[config.mk]
export PLATFORM = asap7
export DESIGN_NAME = frame_swap_ctrl
export DESIGN_NICKNAME = d
export VERILOG_FILES = /design/src/rtl/frame_swap_ctrl.sv
export SDC_FILE = /design/constraint.sdc
export NUM_CORES = 1
export LEC_CHECK = 0
export ABC_AREA = 1
export BUFFER_PORTS_ARGS = -buffer_cell BUFx2_ASAP7_75t_R
export CORE_ASPECT_RATIO = 0.5
export CORE_MARGIN = 0.75
export CORE_UTILIZATION = 48
export CORNER = BC
export CTS_CLUSTER_SIZE = 20
export DETAILED_ROUTE_END_ITERATION = 6
export GPL_TIMING_DRIVEN = 1
export PLACE_DENSITY = 0.77
export SYNTH_ARGS = -nofsm -noshare
export SYNTH_HDL_FRONTEND = slang
export SYNTH_SLANG_ARGS = --single-unit
[constraint.sdc]
# times in ps, capacitances in fF
create_clock -name clk -period 510 [get_ports clk]
set_input_delay 102 -clock clk [delete_from_list [all_inputs] [get_ports clk]]
set_output_delay 102 -clock clk [all_outputs]
set_load 5 [all_outputs]
[src/rtl/frame_swap_ctrl.sv]
// frame_swap_ctrl
// ---------------
// Double-buffer sequencing controller for a VGA frame-buffer pair. Owns the
// front/back buffer select and gates drawing-engine access to the back
// buffer. A buffer swap happens only on the first cycle of vertical blanking,
// so scanout never shows a torn frame. After a swap the new back buffer can
// optionally be cleared by streaming a fill colour to every pixel address.
//
// Ports:
//   clk           system clock, rising edge
//   reset         asynchronous, active-high reset
//   vblank_start  one-cycle pulse at the first cycle of vertical blanking
//   swap_req      drawer asks to present the back buffer (level, held to ack)
//   swap_ack      one-cycle pulse: swap performed
//   front_sel     buffer index read by scanout
//   back_sel      ~front_sel; buffer index written by drawer / clear
//   draw_en       drawer may write the back buffer
//   clear_en      clear the new back buffer after a swap (sampled in SWAP)
//   clear_color   fill value (latched in SWAP)
//   clr_we        clear write strobe
//   clr_addr      clear write address, row-major y*WIDTH+x
//   clr_data      clear write data (latched clear_color)
//   frame_count   swaps performed, wraps
//   repeat_count  vblanks that did not swap (frame re-shown), saturates
//
// Every output is a register loaded from the next-state logic, so each output
// describes the state the FSM has just entered.

module frame_swap_ctrl #(
  parameter int WIDTH      = 640,
  parameter int HEIGHT     = 480,
  parameter int PIXEL_SIZE = 8,
  parameter int ADDR_W     = 19
) (
  input  logic                  clk,
  input  logic                  reset,
  input  logic                  vblank_start,
  input  logic                  swap_req,
  output logic                  swap_ack,
  output logic                  front_sel,
  output logic                  back_sel,
  output logic                  draw_en,
  input  logic                  clear_en,
  input  logic [PIXEL_SIZE-1:0] clear_color,
  output logic                  clr_we,
  output logic [ADDR_W-1:0]     clr_addr,
  output logic [PIXEL_SIZE-1:0] clr_data,
  output logic [15:0]           frame_count,
  output logic [15:0]           repeat_count
);

  localparam int unsigned       NUM_PIXELS = WIDTH * HEIGHT;
  localparam logic [ADDR_W-1:0] LAST_ADDR  = ADDR_W'(NUM_PIXELS - 1);

  typedef enum logic [1:0] {
    ST_DRAW,
    ST_WAIT_VB,
    ST_SWAP,
    ST_CLEAR
  } state_t;

  state_t                state_q, state_d;
  logic                  front_sel_d;
  logic                  swap_ack_d;
  logic                  clr_we_d;
  logic                  draw_en_d;
  logic [ADDR_W-1:0]     clr_addr_d;
  logic [PIXEL_SIZE-1:0] clr_data_d;
  logic [15:0]           frame_count_d;
  logic [15:0]           repeat_count_d;

  // Next-state and next-output logic.
  always_comb begin
    // NOTE: every variable gets a default before the case so that no path
    // leaves one unassigned, which would infer a latch.
    state_d        = state_q;
    front_sel_d    = front_sel;
    swap_ack_d     = 1'b0;
    clr_addr_d     = clr_addr;
    clr_data_d     = clr_data;
    frame_count_d  = frame_count;
    repeat_count_d = repeat_count;

    case (state_q)
      ST_DRAW: begin
        if (swap_req && vblank_start) state_d = ST_SWAP;
        else if (swap_req)            state_d = ST_WAIT_VB;
      end
      // The request is committed here; swap_req is not looked at again.
      ST_WAIT_VB: begin
        if (vblank_start) state_d = ST_SWAP;
      end
      ST_SWAP: begin
        clr_data_d = clear_color;
        clr_addr_d = '0;
        state_d    = clear_en ? ST_CLEAR : ST_DRAW;
      end
      // clr_addr holds the address written in the current cycle.
      ST_CLEAR: begin
        if (clr_addr == LAST_ADDR) begin
          state_d    = ST_DRAW;
          clr_addr_d = '0;
        end else begin
          clr_addr_d = clr_addr + ADDR_W'(1);
        end
      end
      default: state_d = ST_DRAW;
    endcase

    // A vblank either causes the swap or counts as a re-shown frame.
    if (state_d == ST_SWAP) begin
      front_sel_d   = ~front_sel;
      swap_ack_d    = 1'b1;
      frame_count_d = frame_count + 16'd1;
    end else if (vblank_start && (repeat_count != 16'hffff)) begin
      repeat_count_d = repeat_count + 16'd1;
    end

    draw_en_d = (state_d == ST_DRAW);
    clr_we_d  = (state_d == ST_CLEAR);
  end

  // State and registered outputs.
  // NOTE: sequential state uses non-blocking assignments so every register
  // samples the pre-edge values regardless of statement order.
  always_ff @(posedge clk or posedge reset) begin
    if (reset) begin
      state_q      <= ST_DRAW;
      front_sel    <= 1'b0;
      back_sel     <= 1'b1;
      draw_en      <= 1'b1;
      swap_ack     <= 1'b0;
      clr_we       <= 1'b0;
      clr_addr     <= '0;
      clr_data     <= '0;
      frame_count  <= '0;
      repeat_count <= '0;
    end else begin
      state_q      <= state_d;
      front_sel    <= front_sel_d;
      back_sel     <= ~front_sel_d;
      draw_en      <= draw_en_d;
      swap_ack     <= swap_ack_d;
      clr_we       <= clr_we_d;
      clr_addr     <= clr_addr_d;
      clr_data     <= clr_data_d;
      frame_count  <= frame_count_d;
      repeat_count <= repeat_count_d;
    end
  end

endmodule
# Word-level counts from Yosys, hierarchy flattened

Cells that the tools add are included.

Bits in registers: 66
Latch bits: 0
Memory bits (writable): 0
Memory bits (read-only): 0
Input bits: 13
Output and inout bits: 64
Logic and storage cells: 39
Memories kept: 0

$add $sub $neg: 3
Multiply operators: 0
Div/mod/pow operators: 0
$lt $le $gt $ge: 0
Equal/unequal tests: 7
Shift operators: 0
Multiplexer cells: 10
Bitwise gates (word level): 3
Reduce and logical (&&, ||, !) cells: 6

Operators with widths:

| cell                                                            | number |
|---|---|
| 19-bit one-hot mux with 2 select lines                          | 1 |
| 16-bit by 1-bit adder with 16-bit output, second input constant | 2 |
| 19-bit by 1-bit adder with 19-bit output, second input constant | 1 |
| 19-bit == test, second input constant                           | 1 |
| 19-bit 2-to-1 mux                                               | 1 |
| 16-bit inequality test, second input constant                   | 1 |
| 2-bit 2-to-1 mux                                                | 5 |
| 2-bit == test, second input constant                            | 4 |
| 2-bit one-hot mux with 4 select lines                           | 1 |
| 2-bit zero test                                                 | 2 |
| 1-bit NOT                                                       | 3 |
| 2-bit by 1-bit == test with 1-bit output, second input constant | 1 |
| 1-bit logical AND                                               | 2 |
| 1-bit 2-to-1 mux                                                | 2 |
| 2-bit AND reduction                                             | 1 |
| 2-bit nonzero test                                              | 1 |

# Logic depth before layout (Yosys ltp)

Gate-level depths: netlist (run 1).

Depth in word-level cells: 6
Depth in mapped cells: 11
Depth with buffers taken out: 11

# Least setup slack after synthesis (run 1)

OpenSTA, ideal clock, no wires.

Kind: input to register
Start point: input port clear_en
End point: register repeat_count[15]
Library setup time: 14.8 ps
Data arrival time: 234.9 ps
Required time: 495.2 ps
Setup slack: 260.3 ps
Cell stages on the path: 8
Path buffers: 2
Path through: AND3x1 INVx1 NAND3x2 OAI21x1 NAND2x2 BUFx6f BUFx6f AO31x2

Word-level cells in the longest chain between the ends: 5

RTL lines:

| what                                  | RTL line | text |
|---|---|---|
| from (decl)                           | 43       | `input logic clear_en,` |
| 2-bit 2-to-1 mux                      | 96       | `state_d = clear_en ? ST_CLEAR : ST_DRAW;` |
| 2-bit one-hot mux with 4 select lines | 84       | `case (state_q)` |
| 2-bit == test                         | 111      | `if (state_d == ST_SWAP) begin` |
| 1-bit NOT (no line)                   | --       |  |
| 2-bit AND reduction (no line)         | --       |  |
| to (signal assigned)                  | 148      | `repeat_count <= repeat_count_d;` |
| to (decl)                             | 49       | `output logic [15:0] repeat_count` |

Every way passes these cells.
A chain may end at the register's enable or synchronous reset.

# Final worst setup path (run 1)

Start point: register state_q[1]
End point: register repeat_count[7]

Word-level cells in the longest chain between the ends: 6
Elaborated cells between the ends (all ways): 12
Classes of those cells: eq/ne (4); mux (5); bitwise (1); reduce/logical (2)

RTL lines:

| what                                    | RTL line | text |
|---|---|---|
| from (decl)                             | 62       | `state_t state_q, state_d;` |
| from (signal assigned)                  | 139      | `state_q <= state_d;` |
| 2-bit 2-to-1 mux                        | 87       | `else if (swap_req) state_d = ST_WAIT_VB;` |
| 2-bit 2-to-1 mux                        | 86       | `if (swap_req && vblank_start) state_d = ST_SWAP;` |
| 2-bit one-hot mux with 4 select lines * | 84       |  |
| 2-bit == test *                         | 111      |  |
| 1-bit NOT (no line) *                   | --       |  |
| 2-bit AND reduction (no line) *         | --       |  |

Mark *: on every way between the ends. The rest lies on a longest branch, timed or not.

==> results by group, run 1 <==
Critical path
  • R2R cell count: 9
  • Critical path, cell by cell: INVx2 -> AND3x1 -> INVx1 -> NAND3x2 -> OAI21x1 -> NAND2x2 -> BUFx3 -> NAND3x1 -> NAND2x1
  • Crit Path Class: reg2reg
  • Crit path max-delay cell type: DFFASRHQNx1
  • CP arrival: 374 ps
  • Worst setup EP type: register
  • WP data required: around 540 ps
  • Startpoint Class: register
  • Crit-path max cell delay: 80 ps
  • Worst-path fanout max: 36
  • Worst reg2reg setup slack: 169 ps

Timing
  • Final Cycle Share: between 60% and 70%
  • Final setup violation count: 0
  • Setup Skew: 3.23 ps
  • Fin crit period: 341 ps
  • Max-slew violations: 0
  • Max-slew headroom: 32.4%
  • Peak Freq: ~3000 MHz
  • Worst-margin pin slew: 216 ps
  • RSZ-0062 raised after global routing: no
  • Setup tns final: 0 ps
  • Hold Fails Final Rpt: 0

CTS
  • CTS tree: done
  • Hold-fix buffers, CTS: 0
  • Number of gates resized after CTS: 0
  • Clock Tree Root: BUFx4
  • Post-CTS setup buffers: 0
  • Htree depth: 3
  • Worst skew pair latency: 47 ps
  • CTS buffer count: 9
  • Sink Count: 66
  • Longest Clk Path Bufs: 2
  • Worst-path clk slew: 15 ps

Placement
  • Post-detail-place hpwl: 750 um
  • Placed Area: 68.1 sq um
  • Buffers on Ports: 76
  • RD Place Congestion: 0.562

Route
  • M2 wire length: 410 um
  • M3 WL post-DR: roughly 470 um
  • Iter 0 DRT Violations: 83
  • DR pass1 iterations: 2
  • DRC Markers: 0
  • Via Count: 3,868
  • Avg Vias per Cell: between 6 and 7
  • Routed wl M4: 60 um
  • Routed Antenna Nets: 0
  • Total wire length: a little under 1000 um
  • Routed wire per std cell: 1.60 um

Power
  • Pwr/cell area: 11,300 nW/um^2
  • Pint: 0.433 mW
  • Clock power frac: 21.2%
  • Leak: 34.4 nW
  • Sw Share: 45.4%
  • P_sw: ~0.36 mW
  • VDD IR max: approximately 3.6 mV
  • Sequential power share: 30.2%
  • Combinational fraction of design power: 48.6%
  • Overall power: slightly below 0.8 mW

Floorplan
  • Row Count: 28
  • Core Box Area: between 100 and 150 sq um
  • # IOs: 77
  • Starting Density: approximately 50%
  • Die height: 9.34 um
  • Die ar.: 161 sq um
  • Die width: 17.2 um

Yosys
  • Sequential area share after synthesis: 42.4%
  • Post-synthesis compound-gate area fraction: 15.4%
  • Top FF cell, synth: DFFASRHQNx1
  • Post-synthesis adder-cell area fraction: 0%
  • XOR/XNOR Fraction of Synth Area: 6.54%
  • Ys async rst share: 100%
  • Mapped Avg Cell Area: about 0.14 sq um
  • Post-Syn Instances: 420
  • Post-synth top area share: approximately 42%
  • Cell taking the most area after synthesis: DFFASRHQNx1
  • Synth Register Bits: 66
  • Simple-gate share of the synthesized area: 26.6%
  • Synth top area cells: DFFASRHQNx1 42%, NOR2x1 6.8%, NAND2x1 6.7%
  • Post-Syn Area: slightly below 60 sq um
  • Yosys warns: 1
  • Largest family of logic cells by synthesized area: simple AND/OR/NAND/NOR gates
  • Post-synthesis cell type count: 33

Global routing
  • Tot GR Track Use: 8.10%
  • First-pass GRT wire length: 1680 um
  • Congestion Overflow GR: 0
  • Largest net degree at the start of global routing: 67
  • Vias in the first global route: 3,743

Hold path
  • Hold Path Class: reg2reg
  • Hold Path Depth: 1

Finish
  • Synth-to-Final Area Change: 18.7%
  • Ant diodes: 0
  • Share of layout cells above drive strength 1: a little over a quarter
  • Fillers: 670
  • Fin nets: ~570
  • Design area: between 70 and 80 sq um

Flow run
  • MaxCap Viol Count: 0

Outcome
  • Status: finished, final reports clean
## registers in the layout (all words and copies together), names as in the netlist
signal        cells
back_sel          1
clr_addr         19
clr_data          8
clr_we            1
draw_en           1
frame_count      16
front_sel         1
repeat_count     16
state_q           2
swap_ack          1
## per-layer routing
metal	track usage, %	up-vias	share of wire (%)
M1	-	1515	-
M2	18.2	2124	41
M3	15.7	166	48
M4	2.95	63	6.0
M5	2.77	0	4.7
M6	0	0	0
M7	0	-	0
## worst paths after layout
path                           startpoint         endpoint
setup reg to reg               state_q[1]  repeat_count[7]
hold reg to reg            frame_count[9]   frame_count[9]
setup / recovery               state_q[1]  repeat_count[7]
min in group asynchronous           reset  repeat_count[3]
max in group asynchronous           reset          draw_en
hold / removal             frame_count[9]   frame_count[9]
## cell usage after synthesis, drive strengths merged, types with 2 or more instances
cell	n
NAND3	21
NAND2	48
OAI22	2
OAI21	29
OR4	5
NOR2	49
BUF	13
AO22	3
AO21	17
AO32	5
AND2	8
XOR2	23
NOR3	5
AND3	10
DFFASRHQN	66
AOI21	17
INV	88
OA21	7
## layout make-up
type	count	area, sq um	area share, %
multi-input combinational	252	28.6	40.9
sequential	66	25.0	35.7
timing repair buffer	78	5.89	8.40
inverter	88	3.98	5.68
tie	66	2.89	4.12
clock buffer	15	2.04	2.91
tap	56	1.63	2.33
## cells in the final DEF (no fill, tap or decap)
cell,instances
DFFASRHQNx1,66
BUFx2,77
NOR3x2,2
OR4x1,5
BUFx3,1
OAI21x1,29
NOR2x2,3
TIEHIx1,66
INVx2,7
AO22x1,3
NOR2x1,46
BUFx4,9
XOR2x1,1
INVx3,1
NOR3x1,3
XNOR2x2,1
INVx1,80
AO21x1,17
BUFx8,2
AND4x1,1
AND2x2,8
NAND3x1,19
XOR2x2,22
AND3x1,10
OAI22x1,2
AO31x2,1
NAND3x2,2
BUFx12f,1
NAND2x2,3
OA21x2,7
AO32x1,5
NAND2x1,45
BUFx12,3
AOI21x1,17
## cell families after synthesis
logic type / count (synthesis)
and+or+nand+nor: 147
buffers and inverters: 101
AOI/OAI and AO/OA: 81
DFF: 66
xor gates and xnor gates: 24
other: 1
## worst max-delay path, delay by kind of cell, from the launching register on
family          cells  cell delay (ps)
buf+inv             3               81
compound gates      1               16
simple gates        5              133
flops               1               80
## power by group through the flow
stage	Clock (mW)	Combinational, mW	Sequential [mW]
CTS	0.170	0.388	0.240
detailed placement	0	0.388	0.244
global route	0.176	0.405	0.243
global placement	0	0.384	0.244
floorplan	0	0.347	0.235
finish	0.168	0.386	0.240
## per-stage QoR
step | worst slack [ps] | util (%) | hold WS [ps] | std cells
2_1_floorplan | 233 | - | 38.1 | 485
3_3_place_gp | 176 | 57.3 | 39.4 | 605
3_5_place_dp | 180 | 57.5 | 40.0 | 606
4_1_cts | 177 | 59.2 | 40.2 | 621
5_1_grt | 160 | 59.2 | 42.4 | 621
6_report | 169 | 59.2 | 39.6 | 621
Power figures use the tool's default switching activity.
==> run 2, diff against run 1 <==
clock period = 320 ps   (was 510 ps; I/O delays follow)
==> results by group, run 2 (same netlist as run 1, synthesis figures left out) <==
Outcome
  • Status: finished, final reports clean (unchanged)

Finish
  • Synth-to-Final Area Change: 18.9% (was 18.7%)
  • Top flop regs: clr_addr (19), frame_count (16), repeat_count (16) (unchanged)
  • Fin nets: 582 (was 574)
  • Design area: 70.2 sq um (was 70.1 sq um)
  • Ant diodes: 0 (unchanged)
  • Largest reg by FF count: clr_addr (unchanged)
  • Commonest non-fill, non-tap cell in the layout: INVx1 (unchanged)
  • Fillers: 661 (was 670)
  • Max reg flops: 19 (unchanged)
  • Layout Cells excl Fill: 630 (was 621)
  • Final Core Density: 59.3% (was 59.2%)
  • Commonest cells after routing, fill and taps aside: 80 x INVx1, 78 x BUFx2, 66 x DFFASRHQNx1, 66 x TIEHIx1, 46 x NOR2x1 (was 80 x INVx1, 77 x BUFx2, 66 x DFFASRHQNx1, 66 x TIEHIx1, 46 x NOR2x1)
  • Share of layout cells above drive strength 1: 27.7% (was 26.5%)
  • Multi-input logic area: 28.6 sq um (unchanged)
  • Sequential Area: 25.0 sq um (unchanged)

Route
  • Total wire length: 1030 um (was 992 um)
  • Routed Antenna Nets: 0 (unchanged)
  • Via Count: 3,969 (was 3,868)
  • DR pass1 iterations: 3 (was 2)
  • Routed wire per std cell: 1.63 um (was 1.60 um)
  • DRC Markers: 0 (unchanged)
  • Iter 0 DRT Violations: 72 (was 83)
  • Avg Vias per Cell: 6.30 (was 6.23)

Placement
  • Buffers on Ports: 76 (unchanged)
  • Post-detail-place hpwl: 784 um (was 750 um)
  • RD Place Congestion: 0.544 (was 0.562)
  • Placed cell count: 614 (was 606)
  • Placed Area: 68.6 sq um (was 68.1 sq um)
  • Pre-CTS WS: 59.3 ps (was 180 ps)

Floorplan
  • Core Box Area: 118 sq um (unchanged)
  • Die height: 9.34 um (unchanged)
  • Die ar.: 161 sq um (unchanged)
  • Die width: 17.2 um (unchanged)
  • Row Count: 28 (unchanged)
  • Starting Density: 49.9% (unchanged)
  • # IOs: 77 (unchanged)

CTS
  • Htree depth: 3 (unchanged)
  • Clock Tree Root: BUFx4 (unchanged)
  • Number of gates resized after CTS: 0 (unchanged)
  • CTS tree: done (unchanged)
  • Longest Clk Path Bufs: 2 (unchanged)
  • CTS buffer count: 9 (unchanged)
  • Worst-path clk slew: 17 ps (was 15 ps)
  • Hold-fix buffers, CTS: 0 (unchanged)
  • Worst skew pair latency: 46 ps (was 47 ps)
  • Post-CTS setup buffers: 0 (unchanged)
  • Sink Count: 66 (unchanged)

Timing
  • RSZ-0062 raised after global routing: no (unchanged)
  • Final Worst Setup Slack: 53.4 ps (was 169 ps)
  • Worst-margin pin slew: 83.5 ps (was 216 ps)
  • Hold_ws: 29.0 ps (was 39.6 ps)
  • Final Cycle Share: 83.3% (was 66.9%)
  • Hold Fails Final Rpt: 0 (unchanged)
  • Max-slew violations: 0 (unchanged)
  • Setup tns final: 0 ps (unchanged)
  • Setup Skew: 3.35 ps (was 3.23 ps)
  • Max-slew headroom: 73.9% (was 32.4%)
  • Fin crit period: 267 ps (was 341 ps)
  • Peak Freq: 3750 MHz (was 2930 MHz)
  • Final setup violation count: 0 (unchanged)

Power
  • Clock power frac: 17.6% (was 21.2%)
  • P_sw: 0.590 mW (was 0.361 mW)
  • Sw Share: 47.8% (was 45.4%)
  • Sequential power share: 30.4% (was 30.2%)
  • Leak: 34.4 nW (about the same)
  • Combinational fraction of design power: 52.0% (was 48.6%)
  • Pwr/cell area: 17,600 nW/um^2 (was 11,300 nW/um^2)
  • VDD IR max: 4.39 mV (was 3.60 mV)
  • Pint: 0.645 mW (was 0.433 mW)
  • Overall power: 1.23 mW (was 0.794 mW)

Hold path
  • Hold Path Class: in2reg (was reg2reg)

Flow run
  • MaxCap Viol Count: 0 (unchanged)

Critical path
  • Worst-path fanout max: 14 (was 36)
  • Cell repeated most along the worst path: NAND2x2
  • Crit path max-delay cell type: DFFASRHQNx1 (unchanged)
  • Crit-path max cell delay: 63 ps (was 80 ps)
  • Crit Path Class: reg2reg (unchanged)
  • Startpoint Class: register (unchanged)
  • CP arrival: 307 ps (was 374 ps)
  • Critical path, cell by cell: NOR2x2 -> NAND2x2 -> NOR3x2 -> NAND2x2 -> AOI21x1 -> AOI21x1 -> NAND2x2 -> BUFx3 -> NAND2x1 -> OAI21x1 (was INVx2 -> AND3x1 -> INVx1 -> NAND3x2 -> OAI21x1 -> NAND2x2 -> BUFx3 -> NAND3x1 -> NAND2x1)
  • WP data required: 360 ps (was 543 ps)
  • Worst setup EP type: register (unchanged)

Global routing
  • Vias in the first global route: 3,786 (was 3,743)
  • First-pass GRT wire length: 1720 um (was 1680 um)
  • Largest net degree at the start of global routing: 26 (was 67)
  • Tot GR Track Use: 8.19% (was 8.10%)
  • Congestion Overflow GR: 0 (unchanged)
==> run 2: final cells by class <==
| cell class | count | share of cell area [%] |
|---|---|---|
| tap | 56 | 2.32 |
| timing repair buffer | 86 | 9.22 |
| inverter | 88 | 5.67 |
| tie | 66 | 4.11 |
| clock inverter | 4 | 0.436 |
| clock buffer | 12 | 1.85 |
| sequential | 66 | 35.6 |
| multi-input combinational | 252 | 40.8 |
==> run 2: worst paths after layout <==
check                          startpoint  slack [ps]               end  depth (start not counted)
hold / removal             clear_color[2]          29       clr_data[2]                          2
setup reg to reg              clr_addr[4]          53    frame_count[4]                         10
max in group asynchronous           reset         223  repeat_count[12]                          3
min in group asynchronous           reset          31       clr_data[1]                          2
hold reg to reg            frame_count[9]          40    frame_count[9]                          1
setup / recovery              clr_addr[4]          53    frame_count[4]                         10
==> run 2: layer usage <==
| metal | vias to the layer above | track usage (%) | routed length [um] |
|---|---|---|---|
| M7 | - | 0 | 0 |
| M6 | 0 | 0 | 0 |
| M5 | 0 | 3.08 | 50 |
| M4 | 62 | 2.90 | 72 |
| M3 | 173 | 15.7 | 486 |
| M2 | 2201 | 18.5 | 416 |
| M1 | 1533 | - | - |
==> run 2: worst max-delay path, delay by kind of cell, from the launching register on <==
family | cells | cell delay [ps]
AO/OA/AOI/OAI | 3 | 47
flip-flops | 1 | 63
buffers and inverters | 1 | 35
AND/OR/NAND/NOR | 6 | 109
==> run 2: power groups by stage <==
stage / Clock, mW / Sequential (mW) / Combinational (mW)
global route: 0.229 / 0.380 / 0.670
detailed placement: 0 / 0.382 / 0.644
floorplan: 0 / 0.374 / 0.553
finish: 0.217 / 0.376 / 0.642
CTS: 0.220 / 0.376 / 0.645
global placement: 0 / 0.381 / 0.641
==> run 3, diff against run 2 <==
clock period = 260 ps   (was 320 ps; I/O delays follow)
==> results by group, run 3 (same netlist as run 1, synthesis figures left out) <==
Global routing
  • Tot GR Track Use: 7.99% (was 8.19%)
  • Largest net degree at the start of global routing: 37 (was 26)
  • Vias in the first global route: 3,763 (was 3,786)
  • Congestion Overflow GR: 0 (unchanged)
  • First-pass GRT wire length: 1670 um (was 1720 um)

Power
  • VDD IR max: 6.80 mV (was 4.39 mV)
  • Overall power: 1.55 mW (was 1.23 mW)
  • Clock power frac: 18.6% (was 17.6%)
  • P_sw: 0.717 mW (was 0.590 mW)
  • Sequential power share: 29.7% (was 30.4%)
  • Sw Share: 46.2% (was 47.8%)
  • Leak: 35.5 nW (was 34.4 nW)
  • Combinational fraction of design power: 51.7% (was 52.0%)
  • Pint: 0.837 mW (was 0.645 mW)
  • Pwr/cell area: 21,900 nW/um^2 (was 17,600 nW/um^2)

Finish
  • Design area: 71.0 sq um (was 70.2 sq um)
  • Sequential Area: 25.0 sq um (unchanged)
  • Commonest cells after routing, fill and taps aside: 80 x INVx1, 79 x BUFx2, 66 x DFFASRHQNx1, 66 x TIEHIx1, 46 x NOR2x1 (was 80 x INVx1, 78 x BUFx2, 66 x DFFASRHQNx1, 66 x TIEHIx1, 46 x NOR2x1)
  • Ant diodes: 0 (unchanged)
  • Fin nets: 587 (was 582)
  • Multi-input logic area: 28.6 sq um (unchanged)
  • Largest reg by FF count: clr_addr (unchanged)
  • Max reg flops: 19 (unchanged)
  • Layout Cells excl Fill: 635 (was 630)
  • Commonest non-fill, non-tap cell in the layout: INVx1 (unchanged)
  • Synth-to-Final Area Change: 20.2% (was 18.9%)
  • Top flop regs: clr_addr (19), frame_count (16), repeat_count (16) (unchanged)
  • Share of layout cells above drive strength 1: 28.3% (was 27.7%)
  • Fillers: 646 (was 661)

Critical path
  • Worst setup EP type: register (unchanged)
  • WP data required: 292 ps (was 360 ps)
  • Crit Path Class: reg2reg (unchanged)
  • Startpoint Class: register (unchanged)
  • CP arrival: 278 ps (was 307 ps)
  • Worst-path fanout max: 22 (was 14)

Route
  • Avg Vias per Cell: 6.23 (was 6.30)
  • DRC Markers: 0 (unchanged)
  • Total wire length: 1010 um (was 1030 um)
  • Via Count: 3,955 (was 3,969)
  • Iter 0 DRT Violations: 84 (was 72)
  • Routed Antenna Nets: 0 (unchanged)
  • DR pass1 iterations: 4 (was 3)
  • Routed wire per std cell: 1.58 um (was 1.63 um)

Timing
  • Max-slew violations: 0 (unchanged)
  • Worst-margin pin slew: 121 ps (was 83.5 ps)
  • Fin crit period: 246 ps (was 267 ps)
  • Final Cycle Share: 94.8% (was 83.3%)
  • Final Worst Setup Slack: 13.6 ps (was 53.4 ps)
  • Peak Freq: 4060 MHz (was 3750 MHz)
  • Setup tns final: 0 ps (unchanged)
  • Hold Fails Final Rpt: 0 (unchanged)
  • Final setup violation count: 0 (unchanged)
  • Setup Skew: 2.79 ps (was 3.35 ps)
  • RSZ-0062 raised after global routing: no (unchanged)
  • Max-slew headroom: 62.2% (was 73.9%)

Floorplan
  • Die height: 9.34 um (unchanged)
  • Row Count: 28 (unchanged)
  • Die width: 17.2 um (unchanged)
  • Core Box Area: 118 sq um (unchanged)
  • Die ar.: 161 sq um (unchanged)
  • # IOs: 77 (unchanged)
  • Starting Density: 49.9% (unchanged)

CTS
  • Worst skew pair latency: 46 ps (about the same)
  • CTS tree: done (unchanged)
  • Post-CTS setup buffers: 0 (unchanged)
  • Number of gates resized after CTS: 0 (unchanged)
  • Htree depth: 3 (unchanged)
  • Hold-fix buffers, CTS: 0 (unchanged)
  • Longest Clk Path Bufs: 2 (unchanged)
  • Sink Count: 66 (unchanged)
  • Worst-path clk slew: 16 ps (was 17 ps)
  • Clock Tree Root: BUFx4 (unchanged)
  • CTS buffer count: 9 (unchanged)

Placement
  • Post-detail-place hpwl: 787 um (was 784 um)
  • Placed Area: 69.2 sq um (was 68.6 sq um)
  • Placed cell count: 619 (was 614)
  • RD Place Congestion: 0.556 (was 0.544)
  • Buffers on Ports: 76 (unchanged)
  • Pre-CTS WS: 16.7 ps (was 59.3 ps)

Hold path
  • Hold Path Class: in2reg (unchanged)

Outcome
  • Status: finished, final reports clean (unchanged)

Flow run
  • MaxCap Viol Count: 0 (unchanged)
-- run 3: changes by cell type in the layout (fill, tap and decap cells not counted), sizes merged --
cell,previous run,this run
BUF,98,106
INV,92,89
-- run 3: worst paths after layout --
path	startpoint	endpoint	slack, ps	cells after the start
setup / recovery	clr_addr[1]	frame_count[0]	14	9
hold / removal	clear_color[6]	clr_data[6]	18	2
setup reg to reg	clr_addr[1]	frame_count[0]	14	9
hold reg to reg	frame_count[9]	frame_count[9]	41	1
max in group asynchronous	reset	frame_count[13]	160	3
min in group asynchronous	reset	clr_data[0]	30	2
-- run 3: per-layer routing --
layer | wire length (um) | track usage [%]
M2 | 385 | 17.6
M3 | 489 | 15.7
M7 | 0 | 0
M5 | 48 | 2.95
M6 | 0 | 0
M4 | 82 | 2.81
-- run 3: stage by stage --
stage	utilization, %	hold slack (ps)
finish	60.0	18.2
global placement	58.4	39.5
floorplan	-	38.1
CTS	60.0	17.3
global route	60.0	15.9
detailed placement	58.4	40.4
-- run 3: final cells by class --
cell class / count / area share, %
Tap cell: 56 / 2.30
Sequential cell: 66 / 35.2
Clock inverter: 1 / 0.103
Clock buffer: 15 / 2.42
Timing Repair Buffer: 91 / 9.90
Multi-Input combinational cell: 252 / 40.4
Inverter: 88 / 5.61
Tie cell: 66 / 4.07
-- run 3: power by group through the flow --
stage | combinational (mW) | sequential, mW | clock [mW]
after floorplan | 0.680 | 0.460 | 0
after global placement | 0.801 | 0.468 | 0
after detailed placement | 0.805 | 0.469 | 0
after CTS | 0.807 | 0.462 | 0.294
after global routing | 0.836 | 0.468 | 0.306
final | 0.803 | 0.462 | 0.289
-- run 3: worst max-delay path, stage by stage, from the launching register on --
cell,delay [ps]
DFFASRHQNx1,52
NOR2x1,15
NAND2x1,21
NOR3x2,21
NAND2x2,16
AOI21x1,12
AOI21x1,25
NAND2x2,11
BUFx6f,23
XOR2x2,29
